$ cat src/rtl/uart_core.sv
// uart_core: full-duplex 7-bit UART, even parity, 1 start / 1 stop bit.
// Transmitter and receiver are independent FSMs sharing one clock; every
// output comes straight from a flop.
module uart_core #(
    parameter int CLKS_PER_BIT = 521
) (
    input  logic       clk,
    input  logic       rst_n,
    input  logic       tx_start,
    input  logic [6:0] datain_tx,
    output logic       tx_out,
    input  logic       rx_in,
    output logic [6:0] dataout_rx,
    output logic       parity_error_rx,
    output logic       parity_received
);

    localparam int CW = $clog2(CLKS_PER_BIT);
    // Last count of a full bit period.
    localparam logic [CW-1:0] BIT_LAST  = CW'(CLKS_PER_BIT - 1);
    // Start confirmation lands half a bit after the synchronized falling edge;
    // one cycle goes to the IDLE->START transition, one to the decision edge.
    localparam logic [CW-1:0] HALF_LAST = CW'(CLKS_PER_BIT / 2 - 2);
    localparam logic [CW-1:0] CNT_ZERO  = {CW{1'b0}};
    localparam logic [CW-1:0] CNT_ONE   = CW'(1);

    typedef enum logic [2:0] {
        ST_IDLE   = 3'd0,
        ST_START  = 3'd1,
        ST_DATA   = 3'd2,
        ST_PARITY = 3'd3,
        ST_STOP   = 3'd4
    } state_e;

    // Even parity bit: makes the total count of ones (data + parity) even.
    function automatic logic even_parity(input logic [6:0] d);
        return ^d;
    endfunction

    // ------------------------------------------------------------------
    // Transmitter
    // ------------------------------------------------------------------
    state_e          tx_state_q, tx_state_d;
    logic [CW-1:0]   tx_cnt_q,   tx_cnt_d;
    logic [2:0]      tx_bit_q,   tx_bit_d;
    logic [6:0]      tx_shift_q, tx_shift_d;
    logic            tx_par_q,   tx_par_d;
    logic            tx_out_q,   tx_out_d;

    // TX next state; tx_out is derived from the current state and registered,
    // so the line follows the state by exactly one cycle.
    always_comb begin
        tx_state_d = tx_state_q;
        tx_cnt_d   = tx_cnt_q;
        tx_bit_d   = tx_bit_q;
        tx_shift_d = tx_shift_q;
        tx_par_d   = tx_par_q;
        tx_out_d   = 1'b1;
        case (tx_state_q)
            ST_IDLE: begin
                tx_out_d = 1'b1;
                tx_cnt_d = CNT_ZERO;
                tx_bit_d = 3'd0;
                if (tx_start) begin
                    tx_shift_d = datain_tx;
                    tx_par_d   = even_parity(datain_tx);
                    tx_state_d = ST_START;
                end else begin
                    tx_state_d = ST_IDLE;
                end
            end
            ST_START: begin
                tx_out_d = 1'b0;
                if (tx_cnt_q == BIT_LAST) begin
                    tx_cnt_d   = CNT_ZERO;
                    tx_state_d = ST_DATA;
                end else begin
                    tx_cnt_d = tx_cnt_q + CNT_ONE;
                end
            end
            ST_DATA: begin
                tx_out_d = tx_shift_q[0];
                if (tx_cnt_q == BIT_LAST) begin
                    tx_cnt_d   = CNT_ZERO;
                    tx_shift_d = {1'b0, tx_shift_q[6:1]};
                    if (tx_bit_q == 3'd6) begin
                        tx_state_d = ST_PARITY;
                    end else begin
                        tx_bit_d = tx_bit_q + 3'd1;
                    end
                end else begin
                    tx_cnt_d = tx_cnt_q + CNT_ONE;
                end
            end
            ST_PARITY: begin
                tx_out_d = tx_par_q;
                if (tx_cnt_q == BIT_LAST) begin
                    tx_cnt_d   = CNT_ZERO;
                    tx_state_d = ST_STOP;
                end else begin
                    tx_cnt_d = tx_cnt_q + CNT_ONE;
                end
            end
            ST_STOP: begin
                tx_out_d = 1'b1;
                if (tx_cnt_q == BIT_LAST) begin
                    tx_cnt_d   = CNT_ZERO;
                    tx_state_d = ST_IDLE;
                end else begin
                    tx_cnt_d = tx_cnt_q + CNT_ONE;
                end
            end
            default: begin
                tx_out_d   = 1'b1;
                tx_cnt_d   = CNT_ZERO;
                tx_state_d = ST_IDLE;
            end
        endcase
    end

    // TX state and output registers.
    always_ff @(posedge clk or negedge rst_n) begin
        if (!rst_n) begin
            tx_state_q <= ST_IDLE;
            tx_cnt_q   <= CNT_ZERO;
            tx_bit_q   <= 3'd0;
            tx_shift_q <= 7'd0;
            tx_par_q   <= 1'b0;
            tx_out_q   <= 1'b1;
        end else begin
            tx_state_q <= tx_state_d;
            tx_cnt_q   <= tx_cnt_d;
            tx_bit_q   <= tx_bit_d;
            tx_shift_q <= tx_shift_d;
            tx_par_q   <= tx_par_d;
            tx_out_q   <= tx_out_d;
        end
    end

    assign tx_out = tx_out_q;

    // ------------------------------------------------------------------
    // Receiver
    // ------------------------------------------------------------------
    logic            rx_meta_q,  rx_meta_d;
    logic            rx_sync_q,  rx_sync_d;
    state_e          rx_state_q, rx_state_d;
    logic [CW-1:0]   rx_cnt_q,   rx_cnt_d;
    logic [2:0]      rx_bit_q,   rx_bit_d;
    logic [6:0]      rx_shift_q, rx_shift_d;
    logic [6:0]      rx_data_q,  rx_data_d;
    logic            rx_perr_q,  rx_perr_d;
    logic            rx_par_q,   rx_par_d;

    // Two-stage synchronizer input for the asynchronous serial line.
    always_comb begin
        rx_meta_d = rx_in;
        rx_sync_d = rx_meta_q;
    end

    // RX next state: half-bit start check, then full-bit sampling; the STOP
    // state waits for a high line so a held break cannot retrigger.
    always_comb begin
        rx_state_d = rx_state_q;
        rx_cnt_d   = rx_cnt_q;
        rx_bit_d   = rx_bit_q;
        rx_shift_d = rx_shift_q;
        rx_data_d  = rx_data_q;
        rx_perr_d  = rx_perr_q;
        rx_par_d   = rx_par_q;
        case (rx_state_q)
            ST_IDLE: begin
                rx_cnt_d = CNT_ZERO;
                rx_bit_d = 3'd0;
                if (!rx_sync_q) begin
                    rx_state_d = ST_START;
                end else begin
                    rx_state_d = ST_IDLE;
                end
            end
            ST_START: begin
                if (rx_cnt_q == HALF_LAST) begin
                    rx_cnt_d = CNT_ZERO;
                    if (!rx_sync_q) begin
                        rx_state_d = ST_DATA;
                    end else begin
                        rx_state_d = ST_IDLE;
                    end
                end else begin
                    rx_cnt_d = rx_cnt_q + CNT_ONE;
                end
            end
            ST_DATA: begin
                if (rx_cnt_q == BIT_LAST) begin
                    rx_cnt_d   = CNT_ZERO;
                    rx_shift_d = {rx_sync_q, rx_shift_q[6:1]};
                    if (rx_bit_q == 3'd6) begin
                        rx_state_d = ST_PARITY;
                    end else begin
                        rx_bit_d = rx_bit_q + 3'd1;
                    end
                end else begin
                    rx_cnt_d = rx_cnt_q + CNT_ONE;
                end
            end
            ST_PARITY: begin
                if (rx_cnt_q == BIT_LAST) begin
                    rx_cnt_d   = CNT_ZERO;
                    rx_data_d  = rx_shift_q;
                    rx_par_d   = rx_sync_q;
                    rx_perr_d  = rx_sync_q ^ even_parity(rx_shift_q);
                    rx_state_d = ST_STOP;
                end else begin
                    rx_cnt_d = rx_cnt_q + CNT_ONE;
                end
            end
            ST_STOP: begin
                if (rx_cnt_q != BIT_LAST) begin
                    rx_cnt_d = rx_cnt_q + CNT_ONE;
                end else if (rx_sync_q) begin
                    rx_cnt_d   = CNT_ZERO;
                    rx_state_d = ST_IDLE;
                end else begin
                    rx_state_d = ST_STOP;
                end
            end
            default: begin
                rx_cnt_d   = CNT_ZERO;
                rx_state_d = ST_IDLE;
            end
        endcase
    end

    // RX synchronizer, state and output registers.
    always_ff @(posedge clk or negedge rst_n) begin
        if (!rst_n) begin
            rx_meta_q  <= 1'b1;
            rx_sync_q  <= 1'b1;
            rx_state_q <= ST_IDLE;
            rx_cnt_q   <= CNT_ZERO;
            rx_bit_q   <= 3'd0;
            rx_shift_q <= 7'd0;
            rx_data_q  <= 7'd0;
            rx_perr_q  <= 1'b0;
            rx_par_q   <= 1'b0;
        end else begin
            rx_meta_q  <= rx_meta_d;
            rx_sync_q  <= rx_sync_d;
            rx_state_q <= rx_state_d;
            rx_cnt_q   <= rx_cnt_d;
            rx_bit_q   <= rx_bit_d;
            rx_shift_q <= rx_shift_d;
            rx_data_q  <= rx_data_d;
            rx_perr_q  <= rx_perr_d;
            rx_par_q   <= rx_par_d;
        end
    end

    assign dataout_rx      = rx_data_q;
    assign parity_error_rx = rx_perr_q;
    assign parity_received = rx_par_q;

endmodule

$ cat config.mk
export PLATFORM = asap7
export DESIGN_NAME = uart_core
export DESIGN_NICKNAME = d
export VERILOG_FILES = /design/src/rtl/uart_core.sv
export SDC_FILE = /design/constraint.sdc
export NUM_CORES = 1
export LEC_CHECK = 0
export BUFFER_PORTS_ARGS = -buffer_cell BUFx2_ASAP7_75t_R
export CORE_MARGIN = 1
export CORE_UTILIZATION = 24
export CORNER = TC
export CTS_CLUSTER_SIZE = 10
export DETAILED_ROUTE_END_ITERATION = 8
export PLACE_DENSITY = 0.51
export SLEW_MARGIN = 10
export SYNTH_ARGS = -nofsm -noshare
export SYNTH_HDL_FRONTEND = slang
export SYNTH_SLANG_ARGS = --single-unit
$ cat constraint.sdc
# times in ps, capacitances in fF
create_clock -name clk -period 670 [get_ports clk]
set_input_delay 134 -clock clk [delete_from_list [all_inputs] [get_ports clk]]
set_output_delay 134 -clock clk [all_outputs]
set_load 5 [all_outputs]
==> run metrics, run 1 <==
crit path time final=around 340 ps; CP peak stage delay=slightly below 100 ps; final hold vios=0; Die W=15.87 um; TritonCTS buffer count=9; DRT antenna net count=0; critical path class=reg2reg; fillcell total=~860; Clock power frac=between 20% and 30%; First DRT Iteration DRCs=between 60 and 70; Power Total=~0.29 mW; FFs w/ async S/R, synth=100.0%; Max Buffers Root-to-Sink=2; HP Class=reg2reg; CTS clk-pin slew, worst paths=around 19 ps; final instance area=approximately 54 sq um; DRC violations left=0; hold path startpoint=rx_meta_q$_DFF_PN1_; Max-Cap Viols=0; final setup fails=0; Max FO, Critical Path=19; fraction of layout instances using a drive strength above 1=between 20% and 30%; num rows=about 50; first-pass GRT wire length=~1.2 mm; final wirelength=~750 um; setup TNS=0 ps; average cell area after synthesis=approximately 0.15 sq um; R2R setup slack=around 330 ps; switching share of total power=approximately 36%; final period utilization=50.08%; Die Height=between 15 and 20 um; r2r worst-path depth=4; area occupied by registers=between 20 and 25 sq um; IO Pins=21; Initial Util=approximately 24%; DP Area=~52 sq um; multi-input logic area=between 20 and 25 sq um; CP Cell Sequence=AND4x1 > AND3x1 > AND3x1 > OA21x2; CTS tree=done; Critical Path End Type=register; static leakage=just under 40 nW; largest net degree at the start of global routing=about 40; Core Area=around 190 sq um; Least-Margin Pin Slew=185.0 ps; Crit-path slowest cell=AND3x1; run status=completed; die area=about 250 sq um; routability cong.=between 0.5 and 0.6; worst relative slew slack=a little over two fifths; Post-Layout Cell Count=slightly below 500; most frequent cells in the layout=DFFASRHQNx1, TIEHIx1, INVx1; crit path DAT=between 300 and 400 ps; Post-DP HPWL=approximately 520 um; hold-fix buffers at CTS=0; RSZ-0062 raised after global routing=false; Distinct cells, synth=33; vias in the first global route=between 2000 and 3000; cell internal pwr=~0.19 mW; Post-Syn Instances=between 300 and 400; sequential share of power=between 30% and 40%; Psw=slightly above 0.1 mW; Yosys reg bits=59; worst reg2reg path startpoint=rx_cnt_q[6]$_DFFE_PN0P_; most used cell, CP=AND3x1; hold depth=1; final slew viol count=0; H-tree Lvls=3; Req. time, crit path=714 ps; Tot GR Track Use=roughly 3.9%; Root Buffer=BUFx4; Post-CTS Resized=0; IO Port Bufs=20; clk_skew=between 3 and 4 ps; vias per cell=between 5 and 6; grt ovf=0; CP Launch Type=register; Synth Warn #=1; FF-to-FF End=dataout_rx[0]$_DFFE_PN0P_; ant diodes=0; Pre-antenna DRT Iters=3; Top FF cell, synth=DFFASRHQNx1; Clock Sinks=a little under 60; Peak VDD IR=roughly 0.0013 V; Post-CTS Setup Repair Bufs=0; WL/cell=about 1.5 um; Mapped Area=approximately 46 sq um; post-synthesis sequential area ratio=between 40% and 50%; Worst Hold Path EP=rx_sync_q$_DFF_PN1_; fmax=2981 MHz; nets=roughly 400; PwrDens=roughly 5300 mW/mm^2; synth-to-layout area growth=16.92%; Logic pwr share=about a third; # placed instances=approximately 480; Vias=approximately 2900; clock latency on the worst-skew pair=~62 ps
==> area by class of cell <==
cell class | count | share of cell area, %
sequential | 59 | 41.43
multi-input combinational | 204 | 39.62
tap | 102 | 5.509
tie | 59 | 4.780
clock buffer | 13 | 2.917
timing repair buffer | 21 | 2.863
inverter | 34 | 2.755
clock inverter | 1 | 0.1350
==> metrics by stage <==
stage	setup slack (ps)	util, %	hold WS (ps)
floorplan	366.2	-	46.63
global placement	339.7	27.50	53.15
detailed placement	334.0	27.50	53.45
CTS	334.8	28.36	49.96
global route	321.7	28.36	51.24
finish	334.5	28.36	49.74
==> Yosys cell counts (4+ instances only) <==
cell type    count  area [sq um]
AO21x1          14         1.225
OR3x1           14         1.225
XOR2x2           6        0.9623
DFFASRHQNx1     59         22.37
OR2x2            5        0.4374
BUFx2            5        0.3645
NAND2x1         29         2.537
AOI21x1         12         1.400
AND3x1          20         1.750
AND5x1           4        0.4666
AND4x1          11         1.123
XNOR2x2         14         2.245
INVx1           34         1.487
AND2x2          18         1.575
OAI21x1          8        0.9331
OA21x2          21         2.143
BUFx3            6        0.5249
NOR2x1           9        0.7873
==> worst max-delay path: cells and delay by family (launching register included) <==
family           cells  cell delay, ps
AND/OR/NAND/NOR      3             196
flip-flops           1              73
AO/OA/AOI/OAI        1              44
==> power groups by stage <==
stage / Clock (mW) / Sequential [mW] / Combinational (mW)
global placement: 0 / 0.114 / 0.0961
floorplan: 0 / 0.108 / 0.0940
detailed placement: 0 / 0.114 / 0.0966
CTS: 0.0816 / 0.112 / 0.0972
global route: 0.0848 / 0.113 / 0.103
finish: 0.0798 / 0.112 / 0.0967
==> registers in the layout (all words and copies together) (netlist names), 3 cells and up <==
signal / flops
dataout_rx: 7
tx_cnt_q: 10
tx_shift_q: 7
rx_cnt_q: 10
rx_bit_q: 3
tx_state_q: 3
rx_shift_q: 7
tx_bit_q: 3
rx_state_q: 3
==> routing by layer <==
| metal | track usage [%] | routed length (um) | vias to the layer above |
|---|---|---|---|
| M1 | - | - | 1132 |
| M2 | 8.856 | 333 | 1651 |
| M3 | 7.053 | 348 | 75 |
| M4 | 2.139 | 47 | 22 |
| M5 | 1.004 | 16 | 0 |
| M6 | 0 | 0 | 0 |
| M7 | 0 | 0 | - |
==> cells by family (layout without fill, tap and decap cells) <==
group                     Yosys count  in the layout  synth area share (%)
buffers and inverters              45             69                 5.147
xor gates and xnor gates           22             22                 7.704
AOI/OAI and AO/OA                  63             63                 14.94
DFF                                59             59                 48.44
and+or+nand+nor                   119            119                 23.68
other                               1             59               0.09473
==> how the worst max path moves through the flow <==
stage | startpoint | to | slack [ps]
CTS | rx_cnt_q[6]$_DFFE_PN0P_ | dataout_rx[0]$_DFFE_PN0P_ | 335
finish | rx_cnt_q[6]$_DFFE_PN0P_ | dataout_rx[0]$_DFFE_PN0P_ | 334
floorplan | tx_start | tx_shift_q[3]$_DFFE_PN0P_ | 366
global placement | rx_cnt_q[6]$_DFFE_PN0P_ | dataout_rx[2]$_DFFE_PN0P_ | 340
detailed placement | rx_cnt_q[6]$_DFFE_PN0P_ | dataout_rx[0]$_DFFE_PN0P_ | 334
global route | rx_cnt_q[6]$_DFFE_PN0P_ | dataout_rx[0]$_DFFE_PN0P_ | 322
(Power assumes the default switching activity.)
==> run 2: changes to the inputs <==
Settings changed: ABC_AREA from default to 1, PLACE_DENSITY 0.51 to 0.52.
Clock period 670 ps to 285 ps, I/O delays scaled along.
==> run 2 against run 1 <==
Largest power group is now the clock network. Largest cell class is now multi-input combinational cells. Register-to-register slack worse by 320 ps. Global-route usage hardly changed. Clock skew hardly changed.
==> run metrics, run 2 <==
Max FO, Critical Path=8 (-11); First DRT Iteration DRCs=58 (-9.4%); setup TNS=0 ps (unchanged); first-pass GRT wire length=1.406 mm (+13%); Synth top area share=42.07% (-6.4 points); Vias=3241 (+13%); Critical Path End Type=register; Pre-antenna DRT Iters=3 (unchanged); fmax=3645 MHz (+22%); vias per cell=5.512 (-5.6%); Clock power frac=51.8% (+24 points); Core Area=216.5 sq um (+14%); nets=487 (+22%); Peak VDD IR=0.001689 V (+34%); final instance area=62.94 sq um (+17%); Max Buffers Root-to-Sink=2 (unchanged); final slew viol count=0 (unchanged); DRT antenna net count=0 (unchanged); Post-DP HPWL=642.2 um (+23%); Root Buffer=BUFx4; sequential share of power=41.0% (+2.2 points); Clock Sinks=59 (unchanged); Distinct cells, synth=29 (-12%); crit path DAT=319 ps (-60 ps); cell internal pwr=0.2537 mW (+37%); critical path class=reg2reg; Max-Cap Viols=0 (unchanged); WL/cell=1.417 um (-6.4%); Initial Util=24.55% (+0.30 points); grt ovf=0 (unchanged); switching share of total power=28.86% (-7.0 points); CTS tree=done; routability cong.=0.5305 (+4.5%); Die W=16.88 um (+6.4%); Logic pwr share=7.2% (-26 points); CTS clk-pin slew, worst paths=20 ps (about the same); final wirelength=833 um (+12%); Top FF cell, synth=DFFASRHQNx1; post-synthesis sequential area ratio=42.07% (-6.4 points); static leakage=49.95 nW (+30%); average cell area after synthesis=0.1421 sq um (-4.9%); H-tree Lvls=3 (unchanged); IO Port Bufs=20 (unchanged); IO Pins=21 (unchanged); Post-synth top cells=DFFASRHQNx1, INVx1, NAND2x1; final period utilization=96.25% (+46 points); DRC violations left=0 (unchanged); vias in the first global route=3152 (+17%); final setup fails=0 (unchanged); area leader, netlist=DFFASRHQNx1; biggest regs=rx_cnt_q x10, tx_cnt_q x10; run status=completed; Psw=0.1029 mW (-0.57%); clock latency on the worst-skew pair=61 ps (about the same); Post-Syn Instances=374 (+21%); largest net degree at the start of global routing=38 (-7.3%); RSZ-0062 raised after global routing=false; ant diodes=0 (unchanged); FFs w/ async S/R, synth=100.0% (unchanged); CP Launch Type=register; DP Area=60.67 sq um (+16%); Mapped Area=53.16 sq um (+15%); Synth Warn #=1 (unchanged); PwrDens=5668 mW/mm^2 (+6.0%); crit path time final=274.3 ps (-61.19 ps); Yosys reg bits=59 (unchanged); die area=285.0 sq um (+13%); Least-Margin Pin Slew=74.33 ps (-110.7 ps); Die Height=16.88 um (+6.4%); most frequent cells in the layout=DFFASRHQNx1, TIEHIx1, INVx1; num rows=54 (+5.9%); clk_skew=3.511 ps (+0.0002700 ps); fillcell total=989 (+14%); TritonCTS buffer count=9 (unchanged); area occupied by registers=22.37 sq um (unchanged); final hold vios=0 (unchanged); Req. time, crit path=330 ps (-384 ps); HP Class=in2async; largest cells by area after synthesis=DFFASRHQNx1, NAND2x1, OAI21x1; multi-input logic area=27.13 sq um (+27%); Tot GR Track Use=3.838% (-0.021 points); most common cell in the netlist=DFFASRHQNx1; worst relative slew slack=76.77% (+35 points); synth-to-layout area growth=18.40%; fraction of layout instances using a drive strength above 1=26.88% (-0.49 points)
==> run 2: layout make-up <==
cell class                      instances  share of cell area, %
Clock inverter                          1                 0.1158
Inverter                               60                  4.448
Timing Repair Buffer                   40                  5.235
Tap cell                              108                  5.003
Sequential cell                        59                  35.53
Tie cell                               59                  4.100
Clock buffer                           14                  2.455
Multi-Input combinational cell        247                  43.11
==> run 2: power by group through the flow <==
| stage | logic (mW) | registers, mW | clock network (mW) |
|---|---|---|---|
| 4_1_cts | 0.0260 | 0.146 | 0.190 |
| 2_1_floorplan | 0.0158 | 0.151 | 0 |
| 3_5_place_dp | 0.0255 | 0.151 | 0 |
| 6_report | 0.0258 | 0.146 | 0.185 |
| 5_1_grt | 0.0276 | 0.146 | 0.198 |
| 3_3_place_gp | 0.0255 | 0.151 | 0 |
==> run 2: per-stage QoR <==
| step | power (mW) | utilization (%) | worst slack, ps | hold WS, ps | cells |
|---|---|---|---|---|---|
| final | 0.3567 | 29.07 | 10.69 | 10.67 | 588 |
| after global routing | 0.3716 | 29.07 | 2.983 | 7.120 | 588 |
| after CTS | 0.3624 | 28.84 | 10.61 | 9.629 | 583 |
| after detailed placement | 0.1762 | 28.02 | 9.839 | 49.42 | 566 |
| after global placement | 0.1762 | 28.02 | 12.52 | 49.22 | 566 |
| after floorplan | 0.1663 | - | 19.26 | 30.33 | 432 |
==> run 2: final timing paths <==
kind                            depth (start not counted)  slack [ps]                        end                      start
worst min-delay path                                    2          11  dataout_rx[4]$_DFFE_PN0P_                      rst_n
worst min register to register                          1          46        rx_sync_q$_DFF_PN1_        rx_meta_q$_DFF_PN1_
worst max register to register                          6          11  tx_shift_q[2]$_DFFE_PN0P_  tx_state_q[1]$_DFFE_PN0P_
max in group asynchronous                               3         191           tx_out$_DFF_PN1_                      rst_n
min in group clk                                        2          12        rx_meta_q$_DFF_PN1_                      rx_in
worst max-delay path                                    6          11  tx_shift_q[2]$_DFFE_PN0P_  tx_state_q[1]$_DFFE_PN0P_
==> run 2: worst max-delay path: stages, from the launching register on <==
cell and delay, ps:
DFFASRHQNx1 73, INVx2 18, AND3x1 50, AO21x1 51, BUFx3 36, NAND3x1 13, NAND2x1 14
==> run 2: repair_timing <==
| item | 4_1_cts | 5_1_grt |
|---|---|---|
| resized for setup | 0 | 1 |
| setup buffers | 0 | 5 |
| hold buffers | 2 | 0 |
| setup endpoints to repair | 0 | 3 |
| hold endpoints to repair | 11 | 0 |
==> run 2: layer usage <==
| layer | routed length (um) | vias up | global-route usage, % |
|---|---|---|---|
| M4 | 47 | 17 | 1.656 |
| M6 | 0 | 0 | 0 |
| M7 | 0 | - | 0 |
| M5 | 16 | 0 | 1.186 |
| M3 | 425 | 75 | 7.665 |
| M1 | - | 1322 | - |
| M2 | 343 | 1827 | 8.267 |
==> run 2: logic make-up (layout without fill, tap and decap cells) <==
group | Yosys count | after routing | share of synthesized area [%]
buffers and inverters | 67 | 115 | 6.802
other | 1 | 59 | 0.08228
XOR/XNOR | 22 | 22 | 6.637
AND/OR/NAND/NOR | 158 | 158 | 30.39
AO/OA/AOI/OAI | 67 | 67 | 14.02
flip-flops | 59 | 59 | 42.07
==> run 3: changes to the inputs <==
Settings changed: CORE_ASPECT_RATIO from default to 0.9.
==> run 3 against run 2 <==
First-iteration DRC count down 24%. Total power up 6.4%. Non-clock buffer count down 5. Critical endpoint is now dataout_rx[2]$_DFFE_PN0P_. Largest power group unchanged. Maximum frequency up 0.93%. Clock skew up 1.4 ps. Highest routed layer unchanged. Die area about the same. Sequential cell count unchanged. Largest cell class unchanged.
==> run metrics, run 3 (synthesized netlist as in run 2, its figures left out) <==
run status=completed; Post-CTS Setup Repair Bufs=0 (unchanged); RSZ-0062 raised after global routing=false; # placed instances=561 (-0.88%); CTS clk-pin slew, worst paths=23 ps (+3 ps); switching share of total power=29.02% (+0.16 points); die area=285.1 sq um (about the same); Core Util, Final=29.04% (-0.031 points); CTS tree=done; biggest regs=rx_cnt_q x10, tx_cnt_q x10; WL/cell=1.503 um (+6.1%); worst reg2reg path startpoint=rx_cnt_q[0]$_DFFE_PN0P_; Clock Sinks=59 (unchanged); Vias=3301 (+1.9%); wl on M2=387 um (+13%); worst relative slew slack=62.21% (-15 points); Max FO, Critical Path=18 (+10); Post-Layout Cell Count=578 (-1.7%); fraction of layout instances using a drive strength above 1=26.26% (-0.61 points); final period utilization=95.36% (-0.89 points); largest net degree at the start of global routing=24 (-37%); static leakage=49.40 nW (-1.1%); TritonCTS buffer count=9 (unchanged); Peak VDD IR=0.001895 V (+12%); Core Area=215.6 sq um (-0.40%); Tot GR Track Use=3.930% (+0.092 points); Least-Margin Pin Slew=120.9 ps (+46.59 ps); nets=482 (-1.0%); Pre-antenna DRT Iters=3 (unchanged); IO Port Bufs=20 (unchanged); PwrDens=6059 mW/mm^2 (+6.9%); Logic pwr share=6.7% (-0.5 points); Psw=0.1101 mW (+7.0%); Crit-path slowest cell=DFFASRHQNx1; critical path class=reg2reg; Post-DP HPWL=655.9 um (+2.1%); CP startpoint=rx_cnt_q[0]$_DFFE_PN0P_; crit path DAT=329 ps (+10 ps); r2r worst-path depth=7 (+1); M4 wire len=49 um (+4.3%); First DRT Iteration DRCs=44 (-24%); area occupied by registers=22.37 sq um (unchanged); routability cong.=0.5481 (+3.3%); IO Pins=21 (unchanged); final slew viol count=0 (unchanged); crit path time final=271.8 ps (-2.539 ps); synth-to-layout area growth=17.80%; most frequent cells in the layout=DFFASRHQNx1, TIEHIx1, INVx1; CP Launch Type=register; num rows=51 (-5.6%); clock latency on the worst-skew pair=64 ps (+2 ps); fillcell total=961 (-2.8%); Root Buffer=BUFx4; multi-input logic area=27.13 sq um (unchanged); H-tree Lvls=3 (unchanged); clk_skew=4.919 ps (+1.408 ps); routed length on M3=417 um (-1.9%); setup TNS=0 ps (unchanged); Critical Path End Type=register; ant diodes=0 (unchanged); final hold vios=0 (unchanged); HP Class=in2async; CP Cell Sequence=NAND2x1 > NOR2x1 > NAND2x2 > NOR2x2 > NAND2x2 > NOR2x1 > AO21x2; Die W=17.69 um (+4.8%); cell internal pwr=0.2693 mW (+6.1%); Initial Util=24.65% (+0.10 points); Clock power frac=54.7% (+2.9 points); final wirelength=869 um (+4.3%); CP peak stage delay=74 ps (about the same); Post-CTS Resized=0 (unchanged); Req. time, crit path=342 ps (+12 ps); sequential share of power=38.5% (-2.5 points); grt ovf=0 (unchanged); vias in the first global route=3215 (+2.0%); DRT antenna net count=0 (unchanged); final setup fails=0 (unchanged); Die Height=16.12 um (-4.5%); Max-Cap Viols=0 (unchanged); vias per cell=5.711 (+3.6%); first-pass GRT wire length=1.472 mm (+4.7%); Max Buffers Root-to-Sink=2 (unchanged); hold-fix buffers at CTS=1 (-1); DRC violations left=0 (unchanged); fmax=3680 MHz (+0.93%)
-- run 3: worst max-delay path, delay by kind of cell, from the launching register on --
kind	cells	cell delay, ps
AND/OR/NAND/NOR	6	161
flip-flops	1	74
AO/OA/AOI/OAI	1	28
-- run 3: layout make-up --
type / instances / share of cell area [%]
Clock buffer: 14 / 2.747
Clock inverter: 2 / 0.3027
Inverter: 60 / 4.447
Multi-Input combinational cell: 247 / 43.33
Sequential cell: 59 / 35.72
Tap cell: 102 / 4.750
Tie cell: 59 / 4.121
Timing Repair Buffer: 35 / 4.587
-- run 3: path summary, 6_finish.rpt --
check,end,slack [ps]
max,dataout_rx[2]$_DFFE_PN0P_,13
min reg2reg,rx_sync_q$_DFF_PN1_,55
max reg2reg,dataout_rx[2]$_DFFE_PN0P_,13
max in group asynchronous,rx_shift_q[3]$_DFFE_PN0P_,186
min,tx_shift_q[3]$_DFFE_PN0P_,6
min in group clk,rx_meta_q$_DFF_PN1_,11
-- run 3: power by group through the flow --
stage	Combinational [mW]	Clock (mW)	Sequential, mW
6_report	0.0256	0.208	0.146
5_1_grt	0.0274	0.221	0.146
4_1_cts	0.0257	0.212	0.146
3_5_place_dp	0.0255	0	0.151
3_3_place_gp	0.0255	0	0.151
2_1_floorplan	0.0158	0	0.151
-- run 3: stage by stage --
step           cell area, sq um  setup WS (ps)  power [mW]  hold slack (ps)
3_5_place_dp              60.64          14.80      0.1762            54.69
2_1_floorplan             55.70          19.26      0.1663            30.33
5_1_grt                   62.62         0.3809      0.3948            3.761
3_3_place_gp              60.64          17.88      0.1762            55.57
6_report                  62.62          13.23      0.3794            5.783
4_1_cts                   62.62          12.08      0.3843            6.993
-- run 3: metal layers --
layer | share of wire [%] | track usage (%) | up-vias
M7 | 0 | 0 | -
M6 | 0 | 0 | 0
M5 | 1.7 | 1.075 | 0
M4 | 5.6 | 1.685 | 14
M3 | 48 | 7.462 | 97
M2 | 45 | 9.013 | 1877
M1 | - | - | 1313
